This run uses the IHP SG13G2 PDK with a modified .lib file. The gates' delay, capacitance and power values were changed, so the results differ from those of the original IHP SG13G2. The other PDK files (.lef, .gds, wire RC) are unchanged.

==> src/rtl/tx_filter_pkg.sv <==
// -----------------------------------------------------------------------------
// tx_filter_pkg
// Shared definitions for the TX interpolation filter:
//   - IQ_W / SAMPLE_W : component and packed sample widths
//   - INTERP_LOG2     : default log2 of the interpolation factor
//   - I_LSB / Q_LSB   : bit positions of I ([31:16]) and Q ([15:0])
//   - state_e         : interpolator FSM states
//   - get_i/get_q/pack_iq : sample pack/unpack helpers
// -----------------------------------------------------------------------------
package tx_filter_pkg;

    localparam int unsigned IQ_W        = 16;
    localparam int unsigned SAMPLE_W    = 2 * IQ_W;
    localparam int unsigned INTERP_LOG2 = 3;
    localparam int unsigned I_LSB       = IQ_W;
    localparam int unsigned Q_LSB       = 0;

    typedef enum logic [1:0] {
        ST_IDLE = 2'd0,
        ST_LOAD = 2'd1,
        ST_RUN  = 2'd2
    } state_e;

    function automatic logic [IQ_W-1:0] get_i(input logic [SAMPLE_W-1:0] s);
        return s[I_LSB +: IQ_W];
    endfunction

    function automatic logic [IQ_W-1:0] get_q(input logic [SAMPLE_W-1:0] s);
        return s[Q_LSB +: IQ_W];
    endfunction

    function automatic logic [SAMPLE_W-1:0] pack_iq(input logic [IQ_W-1:0] i,
                                                     input logic [IQ_W-1:0] q);
        return {i, q};
    endfunction

endpackage

==> src/rtl/tx_sample_fifo.sv <==
// -----------------------------------------------------------------------------
// tx_sample_fifo
// Registered first-word-fall-through sample buffer with occupancy output.
// Ports:
//   clk, rst_n : clock, asynchronous active-low reset
//   i_valid    : write request (accepted only when o_ready is 1)
//   i_data     : write data
//   i_pop      : read request (ignored when empty)
//   o_data     : head-of-buffer data (valid when o_level > 0)
//   o_ready    : buffer can accept a sample
//   o_level    : current occupancy
// -----------------------------------------------------------------------------
module tx_sample_fifo
    import tx_filter_pkg::*;
#(
    parameter int unsigned DEPTH = 4,
    parameter int unsigned WIDTH = SAMPLE_W
) (
    input  logic                       clk,
    input  logic                       rst_n,
    input  logic                       i_valid,
    input  logic [WIDTH-1:0]           i_data,
    input  logic                       i_pop,
    output logic [WIDTH-1:0]           o_data,
    output logic                       o_ready,
    output logic [$clog2(DEPTH):0]     o_level
);

    localparam int unsigned PTR_W = $clog2(DEPTH);
    localparam int unsigned LVL_W = PTR_W + 1;

    logic [WIDTH-1:0] r_mem [DEPTH];
    logic [PTR_W-1:0] r_wr_ptr;
    logic [PTR_W-1:0] r_rd_ptr;
    logic [LVL_W-1:0] r_level;
    logic             r_armed;
    logic             w_push;
    logic             w_pop;

    // Ready stays low until the first clock edge after reset release.
    assign o_ready = r_armed && (r_level < LVL_W'(DEPTH));
    assign w_push  = i_valid && o_ready;
    assign w_pop   = i_pop && (r_level != '0);
    assign o_data  = r_mem[r_rd_ptr];
    assign o_level = r_level;

    always_ff @(posedge clk or negedge rst_n) begin
        if (!rst_n) begin
            r_wr_ptr <= '0;
            r_rd_ptr <= '0;
            r_level  <= '0;
            r_armed  <= 1'b0;
        end else begin
            r_armed <= 1'b1;
            if (w_push) begin
                r_wr_ptr <= r_wr_ptr + PTR_W'(1);
            end
            if (w_pop) begin
                r_rd_ptr <= r_rd_ptr + PTR_W'(1);
            end
            case ({w_push, w_pop})
                2'b10:   r_level <= r_level + LVL_W'(1);
                2'b01:   r_level <= r_level - LVL_W'(1);
                default: r_level <= r_level;
            endcase
        end
    end

    // Storage needs no reset: only entries below the level are ever read.
    always_ff @(posedge clk) begin
        if (w_push) begin
            r_mem[r_wr_ptr] <= i_data;
        end
    end

endmodule

==> src/rtl/tx_interp_filter.sv <==
// -----------------------------------------------------------------------------
// tx_interp_filter
// Linear-interpolating upsampler: each consecutive sample pair (prev, cur)
// produces 2^INTERP_LOG2 output samples prev + (cur - prev) * phase / 2^L.
// Ports:
//   logic_clk_in       : logic clock (output sample rate)
//   logic_rst_in       : asynchronous active-low reset
//   data_fir_in        : input sample, [31:16] I, [15:0] Q, signed
//   data_fir_valid_in  : input sample valid
//   data_fir_ready_out : buffer can accept a sample
//   data_fir_out       : interpolated sample, same packing (0 when not valid)
//   fir_rdy_out        : data_fir_out valid
//   underflow_out      : one-cycle pulse when the buffer starves mid-stream
//   fifo_level_out     : buffer occupancy
//   debug_signal       : [1:0] state, [4:2] phase, [9:5] level, [10] underflow
// -----------------------------------------------------------------------------
module tx_interp_filter #(
    parameter int unsigned FIFO_DEPTH  = 4,
    parameter int unsigned INTERP_LOG2 = tx_filter_pkg::INTERP_LOG2
) (
    input  logic                          logic_clk_in,
    input  logic                          logic_rst_in,
    input  logic [31:0]                   data_fir_in,
    input  logic                          data_fir_valid_in,
    output logic                          data_fir_ready_out,
    output logic [31:0]                   data_fir_out,
    output logic                          fir_rdy_out,
    output logic                          underflow_out,
    output logic [$clog2(FIFO_DEPTH):0]   fifo_level_out,
    output logic [199:0]                  debug_signal
);
    import tx_filter_pkg::*;

    localparam int unsigned LVL_W = $clog2(FIFO_DEPTH) + 1;
    localparam int unsigned ACC_W = IQ_W + INTERP_LOG2 + 1;
    localparam logic [INTERP_LOG2-1:0] LAST_PHASE = '1;

    state_e                  r_state;
    state_e                  w_state_nxt;
    logic [INTERP_LOG2-1:0]  r_phase;
    logic [INTERP_LOG2-1:0]  w_phase_nxt;
    logic [SAMPLE_W-1:0]     r_prev;
    logic [SAMPLE_W-1:0]     r_cur;
    logic [SAMPLE_W-1:0]     r_data_out;
    logic                    r_fir_rdy;
    logic                    r_underflow;

    logic [SAMPLE_W-1:0]     w_fifo_data;
    logic [LVL_W-1:0]        w_level;
    logic                    w_ready;
    logic                    w_pop;
    logic                    w_load_prev;
    logic                    w_load_cur;
    logic                    w_advance;
    logic                    w_underflow;
    logic [SAMPLE_W-1:0]     w_interp;

    tx_sample_fifo #(
        .DEPTH (FIFO_DEPTH),
        .WIDTH (SAMPLE_W)
    ) u_fifo (
        .clk     (logic_clk_in),
        .rst_n   (logic_rst_in),
        .i_valid (data_fir_valid_in),
        .i_data  (data_fir_in),
        .i_pop   (w_pop),
        .o_data  (w_fifo_data),
        .o_ready (w_ready),
        .o_level (w_level)
    );

    // Sign-extend to ACC_W, form prev*2^L + (cur-prev)*phase, floor-shift back.
    function automatic logic [IQ_W-1:0] interp_comp(input logic [IQ_W-1:0]        p,
                                                    input logic [IQ_W-1:0]        c,
                                                    input logic [INTERP_LOG2-1:0] ph);
        logic signed [ACC_W-1:0] p_ext;
        logic signed [ACC_W-1:0] c_ext;
        logic signed [ACC_W-1:0] acc;
        p_ext = ACC_W'($signed(p));
        c_ext = ACC_W'($signed(c));
        acc   = (p_ext <<< INTERP_LOG2) + (c_ext - p_ext) * $signed(ACC_W'(ph));
        return IQ_W'(acc >>> INTERP_LOG2);
    endfunction

    assign w_interp = pack_iq(interp_comp(get_i(r_prev), get_i(r_cur), r_phase),
                              interp_comp(get_q(r_prev), get_q(r_cur), r_phase));

    always_comb begin
        w_state_nxt = r_state;
        w_phase_nxt = r_phase;
        w_pop       = 1'b0;
        w_load_prev = 1'b0;
        w_load_cur  = 1'b0;
        w_advance   = 1'b0;
        w_underflow = 1'b0;
        case (r_state)
            ST_IDLE: begin
                w_phase_nxt = '0;
                if (w_level >= LVL_W'(2)) begin
                    w_pop       = 1'b1;
                    w_load_prev = 1'b1;
                    w_state_nxt = ST_LOAD;
                end
            end
            ST_LOAD: begin
                // Level was >= 2 when entering LOAD, so a second sample is present.
                w_pop       = 1'b1;
                w_load_cur  = 1'b1;
                w_phase_nxt = '0;
                w_state_nxt = ST_RUN;
            end
            ST_RUN: begin
                w_phase_nxt = r_phase + INTERP_LOG2'(1);
                if (r_phase == LAST_PHASE) begin
                    if (w_level != '0) begin
                        w_pop     = 1'b1;
                        w_advance = 1'b1;
                    end else begin
                        w_underflow = 1'b1;
                        w_state_nxt = ST_IDLE;
                    end
                end
            end
            default: begin
                w_phase_nxt = '0;
                w_state_nxt = ST_IDLE;
            end
        endcase
    end

    always_ff @(posedge logic_clk_in or negedge logic_rst_in) begin
        if (!logic_rst_in) begin
            r_state     <= ST_IDLE;
            r_phase     <= '0;
            r_prev      <= '0;
            r_cur       <= '0;
            r_data_out  <= '0;
            r_fir_rdy   <= 1'b0;
            r_underflow <= 1'b0;
        end else begin
            r_state     <= w_state_nxt;
            r_phase     <= w_phase_nxt;
            if (w_load_prev) begin
                r_prev <= w_fifo_data;
            end
            if (w_load_cur) begin
                r_cur <= w_fifo_data;
            end
            if (w_advance) begin
                r_prev <= r_cur;
                r_cur  <= w_fifo_data;
            end
            // Outputs carry the interpolation of the state/phase just left.
            r_fir_rdy   <= (r_state == ST_RUN);
            r_data_out  <= (r_state == ST_RUN) ? w_interp : '0;
            r_underflow <= w_underflow;
        end
    end

    assign data_fir_ready_out = w_ready;
    assign data_fir_out       = r_data_out;
    assign fir_rdy_out        = r_fir_rdy;
    assign underflow_out      = r_underflow;
    assign fifo_level_out     = w_level;

    always_comb begin
        debug_signal       = '0;
        debug_signal[1:0]  = r_state;
        debug_signal[4:2]  = 3'(r_phase);
        debug_signal[9:5]  = 5'(w_level);
        debug_signal[10]   = r_underflow;
    end

endmodule

==> config.mk <==
export PLATFORM = ihp-sg13g2
export DESIGN_NAME = tx_interp_filter
export DESIGN_NICKNAME = d
export VERILOG_FILES = /design/src/rtl/tx_filter_pkg.sv /design/src/rtl/tx_sample_fifo.sv /design/src/rtl/tx_interp_filter.sv
export SDC_FILE = /design/constraint.sdc
export NUM_CORES = 1
export LEC_CHECK = 0
export ABC_CLOCK_PERIOD_IN_PS = 3800
export BUFFER_PORTS_ARGS = -buffer_cell sg13g2_buf_2
export CORE_MARGIN = 20
export CORE_UTILIZATION = 28
export DETAILED_ROUTE_END_ITERATION = 6
export HOLD_SLACK_MARGIN = 0.06
export LIB_FILES = /design/modified/sg13g2_stdcell_typ_1p20V_25C.lib
export SLEW_MARGIN = 40
export SYNTH_ARGS = -nofsm -noshare
export SYNTH_HDL_FRONTEND = slang
export SYNTH_SLANG_ARGS = --single-unit
==> constraint.sdc <==
create_clock -name logic_clk_in -period 3.8 [get_ports logic_clk_in]
set_input_delay 0 -clock logic_clk_in [delete_from_list [all_inputs] [get_ports logic_clk_in]]
set_output_delay 0 -clock logic_clk_in [all_outputs]
set_load 0.05 [all_outputs]
==> ihp-sg13g2_excerpts/config.mk <==
# From ihp-sg13g2/config.mk (excerpt)
# The design's config.mk overrides what is set with ?=.
export DONT_USE_CELLS += \
sg13g2_lgcp_1 \
sg13g2_sighold \
sg13g2_slgcp_1 \
sg13g2_dfrbp_2
export IO_PLACER_V ?= Metal2
export IO_PLACER_H ?= Metal3
export MIN_ROUTING_LAYER    ?= Metal2
export MAX_ROUTING_LAYER    ?= Metal5
==> ihp-sg13g2_excerpts/tech.lef <==
# From ihp-sg13g2/lef/sg13g2_tech.lef (excerpt)
LAYER Metal2
  TYPE ROUTING ;
  DIRECTION VERTICAL ;
  PITCH 0.48 ;
  WIDTH 0.20 ;
END Metal2
LAYER Metal3
  TYPE ROUTING ;
  DIRECTION HORIZONTAL ;
  PITCH 0.42 ;
  WIDTH 0.20 ;
END Metal3
LAYER Metal4
  TYPE ROUTING ;
  DIRECTION VERTICAL ;
  PITCH 0.48 ;
  WIDTH 0.20 ;
END Metal4
LAYER Metal5
  TYPE ROUTING ;
  DIRECTION HORIZONTAL ;
  PITCH 0.42 ;
  WIDTH 0.20 ;
END Metal5
# From ihp-sg13g2/lef/sg13g2_stdcell.lef (excerpt)
SITE CoreSite
  CLASS CORE ;
  SIZE 0.48 BY 3.78 ;
END CoreSite
==> ihp-sg13g2_excerpts/setRC.tcl <==
# From ihp-sg13g2/setRC.tcl (excerpt)
# kohm/um and pF/um, for estimates until the routed wires are extracted.
set_layer_rc -layer Metal2 -resistance 2.53519E-03 -capacitance 1.69121E-04
set_layer_rc -layer Metal3 -resistance 1.54329E-03 -capacitance 1.82832E-04
set_layer_rc -layer Metal4 -resistance 6.31424E-04 -capacitance 1.66454E-04
set_layer_rc -layer Metal5 -resistance 6.84051E-04 -capacitance 8.57431E-05
set_wire_rc -signal -resistance 2.07259E-03 -capacitance 1.73072E-04
set_wire_rc -clock -resistance 2.48603E-03 -capacitance 1.44812E-04
==> ihp-sg13g2_excerpts/modified/cells.lib <==
/* modified .lib (not the original values) */
/* Excerpt of the modified library that the flow read. It holds, for a selection of cell families,
   the type with the most total area after synthesis of the first run. Some cells of the worst setup
   path after layout of the first run are included. Some of that path's arcs have their delay table,
   with only the index points near the path's slews and loads. Of an arc's conditions, only those
   that set its delay on the path are kept. Further tables are examples, with their first few index
   points only. Other cells, attributes and tables are omitted. */
/* /design/modified/sg13g2_stdcell_typ_1p20V_25C.lib (modified) */
library (sg13g2_stdcell_typ_1p20V_25C) {
  delay_model : table_lookup;
  capacitive_load_unit (1,pf);
  leakage_power_unit : "1pW";
  time_unit : "1ns";
  voltage_unit : "1V";
  nom_voltage : 1.2;
  power_lut_template (POWER_7x7ds1) {
    variable_1 : input_transition_time;
    variable_2 : total_output_net_capacitance;
  }
  lu_table_template (TIMING_DELAY_7x7ds1) {
    variable_1 : input_net_transition;
    variable_2 : total_output_net_capacitance;
  }
  power_lut_template (passive_POWER_7x1ds1) {
    variable_1 : input_transition_time;
  }
  cell (sg13g2_a21oi_1) {
    area : 9.072;
    cell_leakage_power : 106.464;
    pin (Y) {
      direction : "output";
      function : "!((A1*A2)+B1)";
    }
    pin (A1) {
      direction : "input";
      capacitance : 0.00301392;
    }
    pin (A2) {
      direction : "input";
      capacitance : 0.00304949;
    }
    pin (B1) {
      direction : "input";
      capacitance : 0.00287829;
    }
  }
  cell (sg13g2_a221oi_1) {
    area : 14.5152;
    pin (Y) {
      direction : "output";
      function : "!((A1*A2)+(B1*B2)+C1)";
      timing () {
        related_pin : "B2";
        timing_sense : negative_unate;
        timing_type : combinational;
        when : "(A1 * !A2 * B1 * !C1)";
        cell_fall (TIMING_DELAY_7x7ds1) {
          index_1 ("0.0186, 0.0966");
          index_2 ("0.001, 0.0234");
          values ( \
            "0.052381, 0.151785", \
            "0.0840071, 0.191226" \
          );
        }
      }
    }
    pin (A1) {
      direction : "input";
      capacitance : 0.00296655;
    }
    pin (A2) {
      direction : "input";
      capacitance : 0.00300247;
    }
    pin (B1) {
      direction : "input";
      capacitance : 0.00292453;
    }
    pin (B2) {
      direction : "input";
      capacitance : 0.00302059;
    }
    pin (C1) {
      direction : "input";
      capacitance : 0.0028559;
    }
  }
  cell (sg13g2_and2_1) {
    area : 9.072;
    cell_leakage_power : 220.176;
    pin (X) {
      direction : "output";
      function : "(A*B)";
      timing () {
        related_pin : "B";
        timing_sense : positive_unate;
        timing_type : combinational;
        cell_rise (TIMING_DELAY_7x7ds1) {
          index_1 ("0.0186, 0.0966, 0.174");
          index_2 ("0.001, 0.0234");
          values ( \
            "0.0701558, 0.13831", \
            "0.100764, 0.1697", \
            "0.121631, 0.191753" \
          );
        }
      }
    }
    pin (A) {
      direction : "input";
      capacitance : 0.00305107;
    }
    pin (B) {
      direction : "input";
      capacitance : 0.00304334;
    }
  }
  cell (sg13g2_buf_1) {
    area : 7.2576;
    cell_leakage_power : 165.475;
    pin (X) {
      direction : "output";
      function : "A";
      internal_power () {
        related_pin : "A";
        rise_power (POWER_7x7ds1) {
          index_1 ("0.0186, 0.0966");
          index_2 ("0.001, 0.0234, 0.039");
          values ( \
            "0.00411438, 0.00440958, 0.004402", \
            "0.003919, 0.00416096, 0.00421626" \
          );
        }
      }
    }
    pin (A) {
      direction : "input";
      capacitance : 0.00192388;
    }
  }
  cell (sg13g2_buf_2) {
    area : 9.072;
    pin (X) {
      direction : "output";
      function : "A";
      timing () {
        related_pin : "A";
        timing_sense : positive_unate;
        timing_type : combinational;
        cell_fall (TIMING_DELAY_7x7ds1) {
          index_1 ("0.0186, 0.0966, 0.174");
          index_2 ("0.001, 0.0468");
          values ( \
            "0.0402915, 0.0808949", \
            "0.0642369, 0.105698", \
            "0.0799801, 0.122699" \
          );
        }
      }
    }
    pin (A) {
      direction : "input";
      capacitance : 0.00222637;
    }
  }
  cell (sg13g2_dfrbpq_1) {
    area : 48.9888;
    cell_leakage_power : 515.621;
    pin (Q) {
      direction : "output";
      function : "IQ";
      timing () {
        related_pin : "CLK";
        timing_sense : non_unate;
        timing_type : rising_edge;
        cell_rise (TIMING_DELAY_7x7ds1) {
          index_1 ("0.0186, 0.0966");
          index_2 ("0.0234, 0.039, 0.0648");
          values ( \
            "0.183891, 0.219844, 0.279496", \
            "0.215553, 0.251601, 0.310956" \
          );
        }
      }
    }
    pin (CLK) {
      direction : "input";
      capacitance : 0.00238192;
      internal_power () {
        rise_power (passive_POWER_7x1ds1) {
          index_1 ("0.0186, 0.0966, 0.174");
          values ( \
            "0.00883744, 0.0085284, 0.00854952" \
          );
        }
      }
    }
    pin (D) {
      direction : "input";
      capacitance : 0.00122087;
    }
    pin (RESET_B) {
      direction : "input";
      capacitance : 0.00437453;
    }
    ff (IQ,IQN) {
      clear : "RESET_B'";
      clocked_on : "CLK";
      next_state : "D";
    }
  }
  cell (sg13g2_inv_1) {
    area : 5.4432;
    cell_leakage_power : 81.2741;
    pin (Y) {
      direction : "output";
      function : "!(A)";
      timing () {
        related_pin : "A";
        timing_sense : negative_unate;
        timing_type : combinational;
        cell_rise (TIMING_DELAY_7x7ds1) {
          index_1 ("0.0186, 0.0966, 0.174");
          index_2 ("0.001, 0.0234");
          values ( \
            "0.0166574, 0.0687665", \
            "0.0322651, 0.103177", \
            "0.040062, 0.130434" \
          );
        }
      }
    }
    pin (A) {
      direction : "input";
      capacitance : 0.00341227;
    }
  }
  cell (sg13g2_mux2_1) {
    area : 18.144;
    cell_leakage_power : 325.167;
    pin (X) {
      direction : "output";
      function : "(!S*A0)+(S*A1)";
      timing () {
        related_pin : "A0";
        timing_sense : positive_unate;
        timing_type : combinational;
        cell_rise (TIMING_DELAY_7x7ds1) {
          index_1 ("0.0186, 0.0966, 0.174");
          index_2 ("0.001, 0.0234");
          values ( \
            "0.0567666, 0.107509", \
            "0.0822841, 0.133266", \
            "0.0996486, 0.151272" \
          );
        }
      }
      internal_power () {
        related_pin : "S";
        rise_power (POWER_7x7ds1) {
          index_1 ("0.0186, 0.0966, 0.174");
          index_2 ("0.001, 0.0234, 0.039");
          values ( \
            "0.00689835, 0.0071876, 0.0072085", \
            "0.00682893, 0.00710351, 0.0071479", \
            "0.00680521, 0.00702599, 0.00707281" \
          );
        }
      }
    }
    pin (A0) {
      direction : "input";
      capacitance : 0.00305861;
    }
    pin (A1) {
      direction : "input";
      capacitance : 0.00317307;
    }
    pin (S) {
      direction : "input";
      capacitance : 0.00555534;
    }
  }
  cell (sg13g2_nand2_1) {
    area : 7.2576;
    cell_leakage_power : 138.93;
    pin (Y) {
      direction : "output";
      function : "!(A*B)";
      timing () {
        related_pin : "B";
        timing_sense : negative_unate;
        timing_type : combinational;
        cell_fall (TIMING_DELAY_7x7ds1) {
          index_1 ("0.0186, 0.0966, 0.174");
          index_2 ("0.001, 0.0234");
          values ( \
            "0.0343597, 0.125612", \
            "0.0585005, 0.161759", \
            "0.0724918, 0.192432" \
          );
        }
      }
    }
    pin (A) {
      direction : "input";
      capacitance : 0.00256848;
    }
    pin (B) {
      direction : "input";
      capacitance : 0.00265053;
    }
  }
  cell (sg13g2_nor2_1) {
    area : 7.2576;
    cell_leakage_power : 156.725;
    pin (Y) {
      direction : "output";
      function : "!(A+B)";
    }
    pin (A) {
      direction : "input";
      capacitance : 0.00367922;
    }
    pin (B) {
      direction : "input";
      capacitance : 0.00353206;
    }
  }
  cell (sg13g2_nor3_1) {
    area : 9.072;
    pin (Y) {
      direction : "output";
      function : "!(A+B+C)";
      timing () {
        related_pin : "B";
        timing_sense : negative_unate;
        timing_type : combinational;
        cell_fall (TIMING_DELAY_7x7ds1) {
          index_1 ("0.0186, 0.0966, 0.174");
          index_2 ("0.001, 0.0234");
          values ( \
            "0.022709, 0.0637529", \
            "0.0460901, 0.102434", \
            "0.0592504, 0.131725" \
          );
        }
      }
    }
    pin (A) {
      direction : "input";
      capacitance : 0.00364329;
    }
    pin (B) {
      direction : "input";
      capacitance : 0.00365693;
    }
    pin (C) {
      direction : "input";
      capacitance : 0.0035075;
    }
  }
  cell (sg13g2_o21ai_1) {
    area : 9.072;
    cell_leakage_power : 170.964;
    pin (Y) {
      direction : "output";
      function : "!((A1+A2)*B1)";
      timing () {
        related_pin : "A1";
        timing_sense : negative_unate;
        timing_type : combinational;
        cell_rise (TIMING_DELAY_7x7ds1) {
          index_1 ("0.0186, 0.0966, 0.174");
          index_2 ("0.001, 0.0234");
          values ( \
            "0.0782046, 0.261644", \
            "0.111558, 0.299557", \
            "0.133244, 0.332005" \
          );
        }
      }
    }
    pin (A1) {
      direction : "input";
      capacitance : 0.00380985;
    }
    pin (A2) {
      direction : "input";
      capacitance : 0.00377488;
    }
    pin (B1) {
      direction : "input";
      capacitance : 0.00362688;
    }
  }
  cell (sg13g2_or3_1) {
    area : 12.7008;
    cell_leakage_power : 142.65;
    pin (X) {
      direction : "output";
      function : "(A+B+C)";
      timing () {
        related_pin : "A";
        timing_sense : positive_unate;
        timing_type : combinational;
        cell_rise (TIMING_DELAY_7x7ds1) {
          index_1 ("0.0186, 0.0966, 0.174");
          index_2 ("0.001, 0.0234");
          values ( \
            "0.0555185, 0.113689", \
            "0.0906801, 0.14919", \
            "0.114586, 0.174035" \
          );
        }
      }
    }
    pin (A) {
      direction : "input";
      capacitance : 0.00225698;
    }
    pin (B) {
      direction : "input";
      capacitance : 0.00219904;
    }
    pin (C) {
      direction : "input";
      capacitance : 0.00209068;
    }
  }
  cell (sg13g2_tiehi) {
    area : 7.2576;
    cell_leakage_power : 56.9048;
    pin (L_HI) {
      direction : "output";
      function : "1";
    }
  }
  cell (sg13g2_xnor2_1) {
    area : 14.5152;
    cell_leakage_power : 225.93;
    pin (Y) {
      direction : "output";
      function : "!(A^B)";
      timing () {
        related_pin : "A";
        timing_sense : non_unate;
        timing_type : combinational;
        cell_fall (TIMING_DELAY_7x7ds1) {
          index_1 ("0.0966, 0.174");
          index_2 ("0.001, 0.0234");
          values ( \
            "0.0864153, 0.202197", \
            "0.107455, 0.237896" \
          );
        }
      }
    }
    pin (A) {
      direction : "input";
      capacitance : 0.00500339;
    }
    pin (B) {
      direction : "input";
      capacitance : 0.0045286;
    }
  }
}
(results with the modified .lib)
---- Word level (Yosys, flattened, before mapping) ----
Memory sizes are Yosys's and may differ from the RTL's.
Cells that the tools add are included.
word-level totals
  bits in latches ......................... 0
  memory bits (read-only) ................. 0
  memories ................................ 1
  RAM bits ................................ 128
  register bits ........................... 111
  input port bits ......................... 35
cells by class
  $lt $le $gt $ge ......................... 2
  shifts and indexed selects .............. 0
  add/sub/neg operators ................... 9
  reductions and logical operators ........ 9
  bitwise gates (word level) .............. 0
  divide/modulo/power cells ............... 0
  mux-type cells .......................... 23
  multiply operators ...................... 2
  eq/ne operators ......................... 8
memory list
  memory        words  width  read ports  clocked after Yosys merged registers in  wr ports  line                  source
  u_fifo.r_mem  4      32     1           0                                        1         tx_sample_fifo.sv:32  logic [WIDTH-1:0] r_mem [DEPTH];
operators with widths
  cell                                                                                 number
  32-bit two-way mux                                                                   5
  19-bit adder                                                                         2
  17-bit by 4-bit multiplier with 19-bit output                                        2
  16-bit by 16-bit subtractor with 17-bit output                                       2
  1-bit two-way mux                                                                    11
  3-bit by 1-bit adder with 3-bit output, second input constant                        2
  2-bit two-way mux                                                                    3
  2-bit != test, second input constant                                                 3
  2-bit case mux with 3 select lines                                                   1
  3-bit case mux with 2 select lines                                                   1
  2-bit nonzero test                                                                   3
  2-bit by 1-bit adder with 2-bit output, second input constant                        2
  2-bit by 1-bit equality test with 1-bit output, second input constant                2
  2-bit equality test, second input constant                                           2
  3-bit equality test, second input constant                                           1
  3-bit by 2-bit greater-or-equal comparator with 1-bit output, second input constant  1
  1-bit logical AND                                                                    3
  3-bit less-than comparator, second input constant                                    1
  3-bit two-way mux                                                                    1
  1-bit case mux with 3 select lines                                                   1
  3-bit AND reduction                                                                  1
  3-bit nonzero test                                                                   1
  3-bit by 1-bit subtractor with 3-bit output, second input constant                   1
  2-bit logical NOT                                                                    1

---- Logic depth before layout (Yosys ltp) ----
Gate-level depths: netlist of the first run.
  depth in word-level cells ............... 7
  mapped depth ............................ 30
  gate-level depth less buffers ........... 21

---- Modules after synthesis ----
Synthesis of the first run repeated with hierarchy kept, for this count alone.
second synthesis, totals
  cell total of the unflattened synthesis .. 2408
  area total of the unflattened synthesis .. 35016.8 um2
modules (own cells, without submodules)
  module            times used  area an instance (um2)  cells an instance
  tx_interp_filter  1           23903.6                 2047
  tx_sample_fifo    1           11113.2                 361

---- Worst setup path before layout of the first run ----
No wires, ideal clock.
  path type ............................... reg-to-reg
  from .................................... register r_cur[1]
  to ...................................... register r_data_out[14], in the netlist data_fir_out[14]
  cell stages (with the launch flop) ...... 28
  data required time ...................... 3.692 ns
  setup slack ............................. 0.642 ns
  arrival time ............................ 3.049 ns
  path through ............................ dfrbpq_1 -> buf_2 -> nand2b_1 -> a21o_1 -> buf_2 -> a21o_1 -> buf_2 -> and4_1 -> buf_2 -> nor2_2 -> a221oi_1 -> a221oi_1 -> xnor2_1 -> xnor2_1 -> a21o_1 -> a21o_1 -> buf_2 -> a221oi_1 -> nor3_1 -> a22oi_1 -> nand4_1 -> and3_1 -> or2_1 -> buf_2 -> o21ai_1 -> and4_1 -> or4_1 -> nand4_1
between the ends
  word-level cells in the longest chain between the ends .. 4
ends and longest elaborated chain
  element                                         line                     source
  from (decl)                                     tx_interp_filter.sv:43   logic [SAMPLE_W-1:0] r_cur;
  from (signal assigned)                          tx_interp_filter.sv:147  r_cur <= w_fifo_data;
  from (signal assigned)                          tx_interp_filter.sv:151  r_cur <= w_fifo_data;
  16-bit by 16-bit subtractor with 17-bit output  tx_interp_filter.sv:81   acc = (p_ext <<< INTERP_LOG2) + (c_ext - p_ext) * $signed(ACC_W'(ph));
  17-bit by 4-bit multiplier with 19-bit output   tx_interp_filter.sv:81
  19-bit adder                                    tx_interp_filter.sv:81
  32-bit two-way mux                              tx_interp_filter.sv:155  r_data_out <= (r_state == ST_RUN) ? w_interp : '0;
  to (signal assigned)                            tx_interp_filter.sv:155
  to (decl)                                       tx_interp_filter.sv:44   logic [SAMPLE_W-1:0] r_data_out;
Every way passes these cells.
A chain may end at the register's enable or synchronous reset.

---- Worst setup path in the final report of the first run ----
  from .................................... register r_prev[16]
  to ...................................... register r_data_out[30], in the netlist data_fir_out[30]
between the ends
  word-level cells in the longest chain between the ends .. 4
ends and longest elaborated chain
  element                                         line                     source
  from (decl)                                     tx_interp_filter.sv:42   logic [SAMPLE_W-1:0] r_prev;
  from (signal assigned)                          tx_interp_filter.sv:144  r_prev <= w_fifo_data;
  from (signal assigned)                          tx_interp_filter.sv:150  r_prev <= r_cur;
  16-bit by 16-bit subtractor with 17-bit output  tx_interp_filter.sv:81
  17-bit by 4-bit multiplier with 19-bit output   tx_interp_filter.sv:81
  19-bit adder (*)                                tx_interp_filter.sv:81
  32-bit two-way mux (*)                          tx_interp_filter.sv:155
Every way passes the cells marked *; elsewhere a longest branch is shown, timed or not.

---- The excerpt's cells in the synthesized netlist of the first run ----
instances and area
  cell              number  area of all instances (um2)
  dfrbpq_1          239     11708.3
  mux2_1            186     3374.8
  buf_1             459     3331.2
  xnor2_1           137     1988.6
  nand2_1           209     1516.8
  o21ai_1           168     1524.1
  nor2_1            199     1444.3
  a21oi_1           153     1388.0
  a221oi_1          48      696.7
  nor3_1            62      562.5
  inv_1             87      473.6
  and2_1            47      426.4
  buf_2             30      272.2
  or3_1             17      215.9
  tiehi             1       7.3
  other types (25)  489     6366.8
  all cells         2531    35297.4

---- Slew, load and delay along the final worst setup path of the first run ----
With extracted wires. A load is pins plus wire; the timer also models wire resistance, so a delay can differ from the table's value at that load.
launch
  path type ............................... reg-to-reg
  clock arrival at the launching flip-flop .. 0.1565 ns
arc by arc
  cell      arc     transitions  input wire delay (ns)  input slew (ns)  load capacitance (pF)  arc delay (ns)
  dfrbpq_1  CLK->Q  rise->rise   0.0000                 0.0139           0.0372                 0.2134
  nor2b_1   B_N->Y  rise->rise   0.0001                 0.1294           0.0110                 0.1436
  a221oi_1  B2->Y   rise->fall   0.0001                 0.0934           0.0054                 0.1038
  o21ai_1   A1->Y   fall->rise   0.0000                 0.0897           0.0136                 0.2139
  nand4_1   B->Y    rise->fall   0.0002                 0.1956           0.0038                 0.1418
  buf_2     A->X    fall->fall   0.0000                 0.0972           0.0172                 0.0788
  a22oi_1   A2->Y   fall->rise   0.0004                 0.0264           0.0087                 0.1147
  nor3_1    B->Y    rise->fall   0.0000                 0.1189           0.0161                 0.0909
  a21o_1    A2->X   fall->fall   0.0001                 0.0693           0.0166                 0.1741
  o21ai_1   A1->Y   fall->rise   0.0001                 0.0704           0.0066                 0.1470
  xor2_1    A->X    rise->rise   0.0000                 0.1182           0.0073                 0.1712
  and2_1    B->X    rise->rise   0.0001                 0.1018           0.0208                 0.1630
  xor2_1    A->X    rise->rise   0.0005                 0.0947           0.0136                 0.2046
  xnor2_1   A->Y    rise->fall   0.0001                 0.1544           0.0162                 0.1881
  o21ai_1   A2->Y   fall->rise   0.0002                 0.1359           0.0070                 0.1685
  nand2_1   B->Y    rise->fall   0.0000                 0.1399           0.0180                 0.1516
  a221oi_1  B1->Y   fall->rise   0.0001                 0.1216           0.0131                 0.2512
  and3_2    C->X    rise->rise   0.0001                 0.2334           0.0119                 0.2113
  a21oi_2   A2->Y   rise->fall   0.0002                 0.0516           0.0215                 0.1027
  a21o_1    A1->X   fall->fall   0.0002                 0.0904           0.0092                 0.1502
  o21ai_1   A1->Y   fall->rise   0.0001                 0.0473           0.0034                 0.1106
  nand4_1   B->Y    rise->fall   0.0000                 0.0852           0.0021                 0.1005
at the end point
  arrival time ............................ 3.5549 ns
  data required time ...................... 3.8515 ns
  setup slack ............................. 0.2966 ns

(results with the modified .lib)
==> flow_metrics.env, run 1 <==
export IMPL_io_pins=273
export IMPL_synth_seq_cells=239
export IMPL_hold_class="in -> reg"
export IMPL_fin_setup_tns_ns=0
export IMPL_dp_cells=2618
export IMPL_rsz0062_at_grt="true"
export IMPL_finalWorstSetupSlack_ns=0.2966
export IMPL_dieWidth_um=395.1
export IMPL_postSynthAreaPerCell_sq_um=13.95
export IMPL_grtUsageTotal=0.05658
export IMPL_crit_fanout=8
export IMPL_routed_wl_metal4_um=1869
export IMPL_power_mw=13.10
export IMPL_slew_viol_final=0
export IMPL_p_leak_nw=5585
export IMPL_r2r_cells=21
export IMPL_cp_arrival_ns=3.55
export IMPL_final_cell_mix="dfrbpq_1, buf_1, nand2_1"
export IMPL_worst_pin_slew_ns=0.5280
export IMPL_post_route_min_period_ns=3.503
export IMPL_cp_end_kind="flop"
export IMPL_grt_pass1_wl_um=106700
export IMPL_ys_warn_count=1
export IMPL_dpl_instance_area_sq_um=35930
export IMPL_drt_metal2_wl_um=35680
export IMPL_drv_fanout=0
export IMPL_grt_overflow_total=0
export IMPL_drive_gt1_frac=0.06676
export IMPL_path_clk_slew_ns=0.02
export IMPL_firstDrtPassIters=5
export IMPL_outcome="finished, final reports clean"
export IMPL_syn_area_sq_um=35300
export IMPL_insertedDiodeCount=0
export IMPL_clock_fmax_mhz=285.4
export IMPL_grt_pass1_vias=16420
export IMPL_clkSinkCount=239
export IMPL_drv_cap=0
export IMPL_finalHoldViolations=0
export IMPL_final_area_sq_um=38780
export IMPL_reg2reg_slack_ns=0.30
export IMPL_cts_buffers=39
export IMPL_r2r_end="data_fir_out[30]"
export IMPL_wl_um=70120
export IMPL_routedWlPerCell_um=25.58
export IMPL_finalWeightedCongestion=0.5487
export IMPL_n_tap_cell=0
export IMPL_antenna_left=0
export IMPL_hpwl_um=56720
export IMPL_skew_ns=0.008035
export IMPL_nets=2775
export IMPL_min_to="u_fifo.r_mem[3][2]"
export IMPL_core_area_sq_um=124700
export IMPL_dp_slack_ns=0.1306
export IMPL_h_tree_depth=3
export IMPL_antenna_found_initial=0
export IMPL_final_cells=2741
export IMPL_num_fill_cells=8297
export IMPL_power_density_nw_per_um2=337.8
export IMPL_drc_errors=0
export IMPL_die_area_sq_um=156100
export IMPL_setup_violations=0
export IMPL_die_h_um=395.1
export IMPL_vias_per_cell=5.955
export IMPL_cts_tree="built"
export IMPL_slew_headroom=0.7894
export IMPL_cp_start_kind="flop"
export IMPL_critical_path_required_ns=3.85
export IMPL_clk_latency_ns=0.16
export IMPL_worstSetupPathType="reg -> reg"
export IMPL_syn_inst=2531
export IMPL_ys_types=40
export IMPL_vdd_drop_max_v=0.009925
export IMPL_drtIter0Drc=783
export IMPL_area_growth_pct=9.864
export IMPL_grt_max_degree=9
export IMPL_vias=16320
export IMPL_rows=93
export IMPL_cts_root_buf="buf_16"
export IMPL_min_from="data_fir_in[2]"
export IMPL_start_util=0.2831
export IMPL_final_common_cell="dfrbpq_1"
export IMPL_route_metal3_wl_um=32570
export IMPL_r2r_start="r_prev[16]"
export IMPL_port_buffers=81
export IMPL_worstHoldPathCells=3
export IMPL_period_share=0.9219
export IMPL_seq_area_frac_synth=0.3317
export IMPL_cts_buffer_depth=3
-- sequential cells by signal, indices dropped and copies added (netlist names), 2 cells and up --
name	flops
r_state	2
r_cur	32
r_phase	3
u_fifo.r_wr_ptr	2
data_fir_out	32
u_fifo.o_level	3
r_prev	32
u_fifo.r_mem	128
u_fifo.r_rd_ptr	2
-- final cells by class --
class	count	area (sq um)	area share
clock buffer	42	1869	0.04819
inverter	87	473.6	0.01221
multi-input combinational	1703	19380	0.4997
sequential	239	11710	0.3019
tie	320	2322	0.05989
timing repair buffer	350	3028	0.07809
-- worst max-delay path by stage --
stage	startpoint	to	slack, ns	cells after the start
3_3_place_gp	r_prev[1]	data_fir_out[14]	0.21	22
4_1_cts	r_prev[16]	data_fir_out[30]	0.14	21
3_5_place_dp	r_prev[16]	data_fir_out[30]	0.13	21
6_report	r_prev[16]	data_fir_out[30]	0.30	21
2_1_floorplan	r_cur[1]	data_fir_out[14]	0.64	27
5_1_grt	r_prev[16]	data_fir_out[30]	-0.05	21
-- report_power, final --
group | switching [mW] | total, mW | internal [mW]
clock network | 0.694 | 1.83 | 1.14
registers | 0.436 | 4.19 | 3.75
logic | 4.49 | 7.08 | 2.58
-- cell usage after synthesis (all sizes together) --
master,instances,share of area
buf,500,0.11
dfrbpq,239,0.33
nand2,211,0.044
nor2,201,0.042
mux2,186,0.096
o21ai,168,0.043
a21oi,165,0.044
xnor2,137,0.056
inv,87,0.013
nor3,66,0.018
nand3,65,0.017
nand2b,57,0.015
a221oi,48,0.020
a22oi,47,0.014
and2,47,0.012
a21o,44,0.016
nor2b,42,0.011
xor2,42,0.017
nand4,36,0.011
mux4,32,0.035
and3,24,0.0086
nor4,24,0.0077
or3,17,0.0061
or2,16,0.0041
nand3b,12,0.0043
or4,9,0.0037
and4,7,0.0029
tiehi,1,0.00021
tielo,1,0.00021
-- repair_timing --
action	CTS	global route
hold buffers	34	0
gates resized for setup	0	15
setup endpoints to repair	0	11
setup buffers	0	47
hold endpoints to repair	132	0
-- kinds of logic after synthesis --
| family | share of synthesized area |
|---|---|
| mux | 0.1302 |
| simple gates | 0.2061 |
| other cells | 0.0004112 |
| flops | 0.3317 |
| xor+xnor | 0.07361 |
| buf+inv | 0.1205 |
| compound gates | 0.1375 |
-- per-stage QoR --
step,hold slack [ns],util
after floorplan,0.08052,-
after global placement,0.1545,0.2881
after detailed placement,0.1544,0.2881
after CTS,0.1911,0.3076
after global routing,0.1927,0.3110
final,0.2345,0.3110
-- layer usage --
layer   GRT usage  vias to the layer above  share of wire
Metal1          -                     8677              -
Metal2     0.1315                     7332           0.51
Metal3    0.09773                      313           0.46
Metal4          0                        0          0.027
Metal5          0                        -              0
-- worst max-delay path, stage by stage (launching register included) --
cell and delay [ns]:
dfrbpq_1 0.21, nor2b_1 0.14, a221oi_1 0.10, o21ai_1 0.21, nand4_1 0.14, buf_2 0.08, a22oi_1 0.11, nor3_1 0.09
a21o_1 0.17, o21ai_1 0.15, xor2_1 0.17, and2_1 0.16, xor2_1 0.20, xnor2_1 0.19, o21ai_1 0.17, nand2_1 0.15
a221oi_1 0.25, and3_2 0.21, a21oi_2 0.10, a21o_1 0.15, o21ai_1 0.11, nand4_1 0.10
(Power assumes the default switching activity.)
==> run 2, diff against run 1 <==
--- a/config.mk
+++ b/config.mk
@@ -12,6 +12,7 @@
 export DETAILED_ROUTE_END_ITERATION = 6
 export HOLD_SLACK_MARGIN = 0.06
 export LIB_FILES = /design/modified/sg13g2_stdcell_typ_1p20V_25C.lib
+export PLACE_DENSITY_LB_ADDON = 0.05
 export SLEW_MARGIN = 40
 export SYNTH_ARGS = -nofsm -noshare
 export SYNTH_HDL_FRONTEND = slang
(results with the modified .lib)
==> run 2 against run 1 <==
Worst setup slack improved by 0.041 ns; routed wire length rose by 19%; largest power group unchanged; highest routed layer is now Metal5; die area did not move; critical path type unchanged.
==> flow_metrics.env, run 2 (synthesis gave the netlist of run 1 again) <==
export IMPL_largest_reg_flops=128
export IMPL_vias_per_cell=5.932
export IMPL_slew_viol_final=0
export IMPL_routedWlPerCell_um=29.83
export IMPL_cts_buffers=39
export IMPL_rows=93
export IMPL_worstSetupPathType="reg -> reg"
export IMPL_finalWeightedCongestion=0.5292
export IMPL_drv_cap=0
export IMPL_period_share=0.9113
export IMPL_cp_start_kind="flop"
export IMPL_wl_um=83540
export IMPL_cp_end_kind="flop"
export IMPL_drt_metal2_wl_um=39510
export IMPL_final_core_util=0.3143
export IMPL_io_pins=273
export IMPL_power_density_nw_per_um2=346.3
export IMPL_antenna_left=0
export IMPL_drv_fanout=0
export IMPL_final_cell_mix="buf_1, dfrbpq_1, nand2_1"
export IMPL_cts_buffer_depth=3
export IMPL_crit_fanout=8
export IMPL_drc_errors=0
export IMPL_post_route_min_period_ns=3.463
export IMPL_vdd_drop_max_v=0.01130
export IMPL_port_buffers=81
export IMPL_grt_pass1_vias=17700
export IMPL_vias=16620
export IMPL_clk_latency_ns=0.17
export IMPL_routed_wl_metal4_um=873
export IMPL_cts_root_buf="buf_16"
export IMPL_hpwl_um=68210
export IMPL_drive_gt1_frac=0.06462
export IMPL_cp_startpoint="r_prev[16]"
export IMPL_nets=2835
export IMPL_critical_path_required_ns=3.85
export IMPL_final_common_cell="buf_1"
export IMPL_cts_tree="built"
export IMPL_grtUsageTotal=0.06817
export IMPL_die_h_um=395.1
export IMPL_drtIter0Drc=606
export IMPL_skew_ns=0.01010
export IMPL_dp_cells=2686
export IMPL_clock_fmax_mhz=288.8
export IMPL_final_cells=2801
export IMPL_setup_violations=0
export IMPL_cp_arrival_ns=3.52
export IMPL_n_tap_cell=0
export IMPL_min_from="data_fir_in[25]"
export IMPL_area_growth_pct=11.03
export IMPL_finalHoldViolations=0
export IMPL_die_area_sq_um=156100
export IMPL_h_tree_depth=3
export IMPL_clkSinkCount=239
export IMPL_worst_pin_slew_ns=0.6158
export IMPL_grt_overflow_total=0
export IMPL_dieWidth_um=395.1
export IMPL_core_area_sq_um=124700
export IMPL_path_clk_slew_ns=0.02
export IMPL_slew_headroom=0.7544
export IMPL_start_util=0.2831
export IMPL_insertedDiodeCount=0
export IMPL_hold_class="in -> reg"
export IMPL_p_leak_nw=5547
export IMPL_grt_pass1_wl_um=124500
export IMPL_antenna_found_initial=0
export IMPL_firstDrtPassIters=4
export IMPL_top_register="u_fifo.r_mem"
export IMPL_route_metal3_wl_um=42890
export IMPL_outcome="finished, final reports clean"
export IMPL_grt_max_degree=9
export IMPL_r2r_start="r_prev[16]"
==> run 2: cell types whose count changed in the layout (fill, tap and decap cells not counted), moves of 2 or more <==
cell     delta
a21o_2      -2
a21o_1      +2
buf_1      +53
a21oi_1     +2
a21oi_2     -2
buf_2       +7
==> run 2: worst paths after layout <==
check | slack [ns] | end | cells past startpoint
setup / recovery | 0.34 | data_fir_out[30] | 22
hold / removal | 0.23 | u_fifo.r_mem[3][25] | 3
setup reg to reg | 0.34 | data_fir_out[30] | 22
hold reg to reg | 0.24 | u_fifo.r_mem[2][20] | 1
max in group asynchronous | 2.67 | r_prev[4] | 8
min in group asynchronous | 0.27 | data_fir_out[23] | 2
==> run 2: critical path: stages (launching register included) <==
cell,delay [ns]
dfrbpq_1,0.19
nor2b_1,0.10
buf_1,0.08
a221oi_1,0.28
nor3_1,0.12
a221oi_1,0.18
or3_1,0.15
nand2_1,0.07
xnor2_1,0.13
buf_1,0.08
buf_1,0.08
and3_1,0.09
a221oi_1,0.23
xnor2_1,0.17
xnor2_1,0.17
o21ai_1,0.17
nand2_1,0.15
o21ai_1,0.19
a21o_2,0.21
a21oi_2,0.12
a21o_1,0.16
o21ai_1,0.12
nand4_1,0.11
==> run 2: power breakdown <==
part,switching (mW),internal (mW)
Sequential,0.435,3.75
Combinational,4.83,2.66
Clock,0.756,1.14
Total,6.02,7.55
==> run 2: metrics by stage <==
stage | TNS (ns) | total power, mW | setup WS, ns | instance area (sq um) | hold slack (ns)
floorplan | 0 | 9.768 | 0.6424 | 37610 | 0.08052
global placement | 0 | 11.59 | 0.07182 | 36420 | 0.1566
detailed placement | -0.04157 | 11.61 | -0.04157 | 36420 | 0.1553
CTS | 0 | 13.60 | 0.04464 | 38860 | 0.1785
global route | -0.002805 | 14.77 | -0.002805 | 39190 | 0.1838
finish | 0 | 13.57 | 0.3371 | 39190 | 0.2281
==> run 2: layer usage <==
metal	share of wire	up-vias	global-route usage
Metal5	0.0033	-	0.0009635
Metal4	0.010	11	0.0001620
Metal3	0.51	147	0.1277
Metal2	0.47	7653	0.1447
Metal1	-	8804	-
==> run 2: layout make-up <==
class / count / area (sq um)
inverters: 87 / 475.4
tie cells: 320 / 2322
repair buffers: 410 / 3476
flip-flops and latches: 239 / 11710
fillers: 8406 / 85510
clock buffers: 42 / 1869
multi-input cells: 1703 / 19340
==> run 2: repair_timing <==
action,in CTS,in global routing
endpoints found under the hold margin,133,0
hold buffers,34,0
endpoints found under the setup margin,1,10
gates resized for setup,0,6
gates cloned,0,0
pin swaps,1,26
setup buffers,2,37
==> run 3, diff against run 2 <==
--- a/config.mk
+++ b/config.mk
@@ -16,4 +16,5 @@
 export SLEW_MARGIN = 40
 export SYNTH_ARGS = -nofsm -noshare
 export SYNTH_HDL_FRONTEND = slang
+export SYNTH_HIERARCHICAL = 1
 export SYNTH_SLANG_ARGS = --single-unit
(results with the modified .lib)
==> run 3 against run 2 <==
Clock skew grew 0.010 ns; clock power grew 3%; core utilization grew 1.6 points; die area shrank 0.71%; area after synthesis shrank 0.79%; cell area grew 3.6%; critical endpoint is now data_fir_out[31]; highest routed layer unchanged.
==> flow_metrics.env, run 3 <==
export IMPL_n_tap_cell=0
export IMPL_slowest_delay_ns=0.21
export IMPL_finalWeightedCongestion=0.5195
export IMPL_wl_um=82500
export IMPL_grt_pass1_vias=17730
export IMPL_cp_arrival_ns=3.71
export IMPL_grt_pass1_wl_um=123300
export IMPL_port_buffers=81
export IMPL_reg2reg_slack_ns=0.17
export IMPL_antenna_left=0
export IMPL_syn_area_sq_um=35020
export IMPL_h_tree_depth=3
export IMPL_grt_overflow_total=0
export IMPL_netlist_top_cells_area="dfrbpq_1, mux2_1, buf_1"
export IMPL_critical_path_required_ns=3.88
export IMPL_die_area_sq_um=155000
export IMPL_path_buf_inv=12
export IMPL_synth_flop_cell="dfrbpq_1"
export IMPL_synth_top_cells_by_count="buf_1, dfrbpq_1, nand2_1"
export IMPL_syn_inst=2408
export IMPL_cpMostUsedCell="buf_1"
export IMPL_min_from="data_fir_in[18]"
export IMPL_antenna_found_initial=0
export IMPL_yosysTopAreaCellShare=0.3344
export IMPL_cp_end_kind="flop"
export IMPL_ys_types=41
export IMPL_final_cells=2926
export IMPL_nets=2958
export IMPL_drc_errors=0
export IMPL_routed_wl_metal4_um=898
export IMPL_drive_gt1_frac=0.09877
export IMPL_final_cell_mix="buf_1, dfrbpq_1, nand2_1"
export IMPL_core_area_sq_um=122900
export IMPL_worstSetupPathType="reg -> reg"
export IMPL_holdWs_ns=0.2268
export IMPL_firstDrtPassIters=4
export IMPL_clk_latency_ns=0.18
export IMPL_cts_tree="built"
export IMPL_clkSinkCount=239
export IMPL_r2r_end="data_fir_out[31]"
export IMPL_drv_fanout=0
export IMPL_dieWidth_um=393.7
export IMPL_setup_violations=0
export IMPL_crit_fanout=6
export IMPL_insertedDiodeCount=0
export IMPL_area_growth_pct=15.93
export IMPL_grt_max_degree=9
export IMPL_final_common_cell="buf_1"
export IMPL_outcome="finished, final reports clean"
export IMPL_cp_startpoint="r_cur[17]"
export IMPL_r2r_start="r_cur[17]"
export IMPL_hold_class="in -> reg"
export IMPL_slew_viol_final=0
export IMPL_route_metal3_wl_um=41340
export IMPL_rsz0062_at_grt="true"
export IMPL_path_delay_family="compound AO/OA/AOI/OAI gates"
export IMPL_cts_buffer_depth=3
export IMPL_worst_pin_slew_ns=0.5775
export IMPL_vias=16710
export IMPL_crit_cells=34
export IMPL_finalHoldViolations=0
export IMPL_power_density_nw_per_um2=365.6
export IMPL_die_h_um=393.7
export IMPL_postSynthAreaPerCell_sq_um=14.54
export IMPL_cp_start_kind="flop"
export IMPL_path_clk_slew_ns=0.02
export IMPL_io_pins=273
export IMPL_routedWlPerCell_um=28.19
export IMPL_cp_slowest_cell="a221oi_1"
export IMPL_cp_endpoint="data_fir_out[31]"
export IMPL_drt_metal2_wl_um=40260
export IMPL_cts_buffers=40
export IMPL_hpwl_um=65860
export IMPL_period_share=0.9557
export IMPL_grtUsageTotal=0.06710
export IMPL_p_leak_nw=5373
export IMPL_top_register="u_fifo/r_mem"
export IMPL_slew_headroom=0.7697
export IMPL_clock_fmax_mhz=275.4
export IMPL_start_util=0.2850
export IMPL_skew_ns=0.02018
export IMPL_drv_cap=0
export IMPL_synth_seq_cells=239
export IMPL_synth_largest_area_cell="dfrbpq_1"
export IMPL_vdd_drop_max_v=0.01880
export IMPL_r2r_cells=34
export IMPL_ys_warn_count=4
export IMPL_drtIter0Drc=572
export IMPL_vias_per_cell=5.711
export IMPL_synth_most_common_cell="buf_1"
export IMPL_seq_area_frac_synth=0.3344
export IMPL_cts_root_buf="buf_16"
export IMPL_post_route_min_period_ns=3.632
export IMPL_dp_cells=2710
export IMPL_rows=92
export IMPL_largest_reg_flops=128
-- run 3: how the worst min path moves through the flow --
stage | endpoint | cells after the start
finish | u_fifo/r_mem[2][18] | 3
CTS | u_fifo/r_mem[0][7] | 3
detailed placement | u_fifo/r_mem[3][18] | 2
floorplan | data_fir_out[0] | 0
global placement | u_fifo/r_mem[3][29] | 2
global route | u_fifo/r_mem[1][30] | 3
-- run 3: logic make-up after synthesis --
logic type	share of synthesized area
simple gates	0.2031
xor+xnor	0.08166
flops	0.3344
buf+inv	0.1263
compound gates	0.1213
other cells	0.0004145
mux	0.1329
-- run 3: metrics by stage --
stage	cell area [sq um]	TNS, ns	worst slack, ns	power (mW)	util
floorplan	37330	0	0.3743	10.45	-
global placement	36690	-0.01951	-0.01951	12.51	0.2987
detailed placement	36690	-0.1197	-0.06695	12.52	0.2987
CTS	39270	-0.005354	-0.005354	14.60	0.3196
global route	40600	-0.2017	-0.1001	16.20	0.3305
finish	40600	0	0.1683	14.84	0.3305
-- run 3: worst min-delay path: stages --
cell and delay [ns]:
dlygate4sd3_1 0.23, buf_2 0.05, mux2_1 0.06
-- run 3: final cells by class --
cell class	instances	area (sq um)
clock buffers	45	1925
fillers	8267	82260
inverters	63	344.7
multi-input cells	1638	19130
flip-flops and latches	239	11720
tie cells	320	2322
repair buffers	621	5155
-- run 3: layer usage --
layer,up-vias,track usage,part of all wire
Metal5,-,0,0.000085
Metal4,2,0,0.011
Metal3,159,0.1253,0.50
Metal2,7587,0.1443,0.49
Metal1,8963,-,-
-- run 3: what timing repair did --
action                                  in CTS  in global routing
hold endpoints to repair                   134                  0
endpoints found under the setup margin       2                 11
hold buffers                                34                  0
setup buffers                               11                127
pin swaps                                    9                119
gates resized for setup                      1                 77
-- run 3: power by group --
part | switching, mW | internal (mW)
logic | 5.29 | 3.18
registers | 0.526 | 3.90
clock network | 0.777 | 1.17
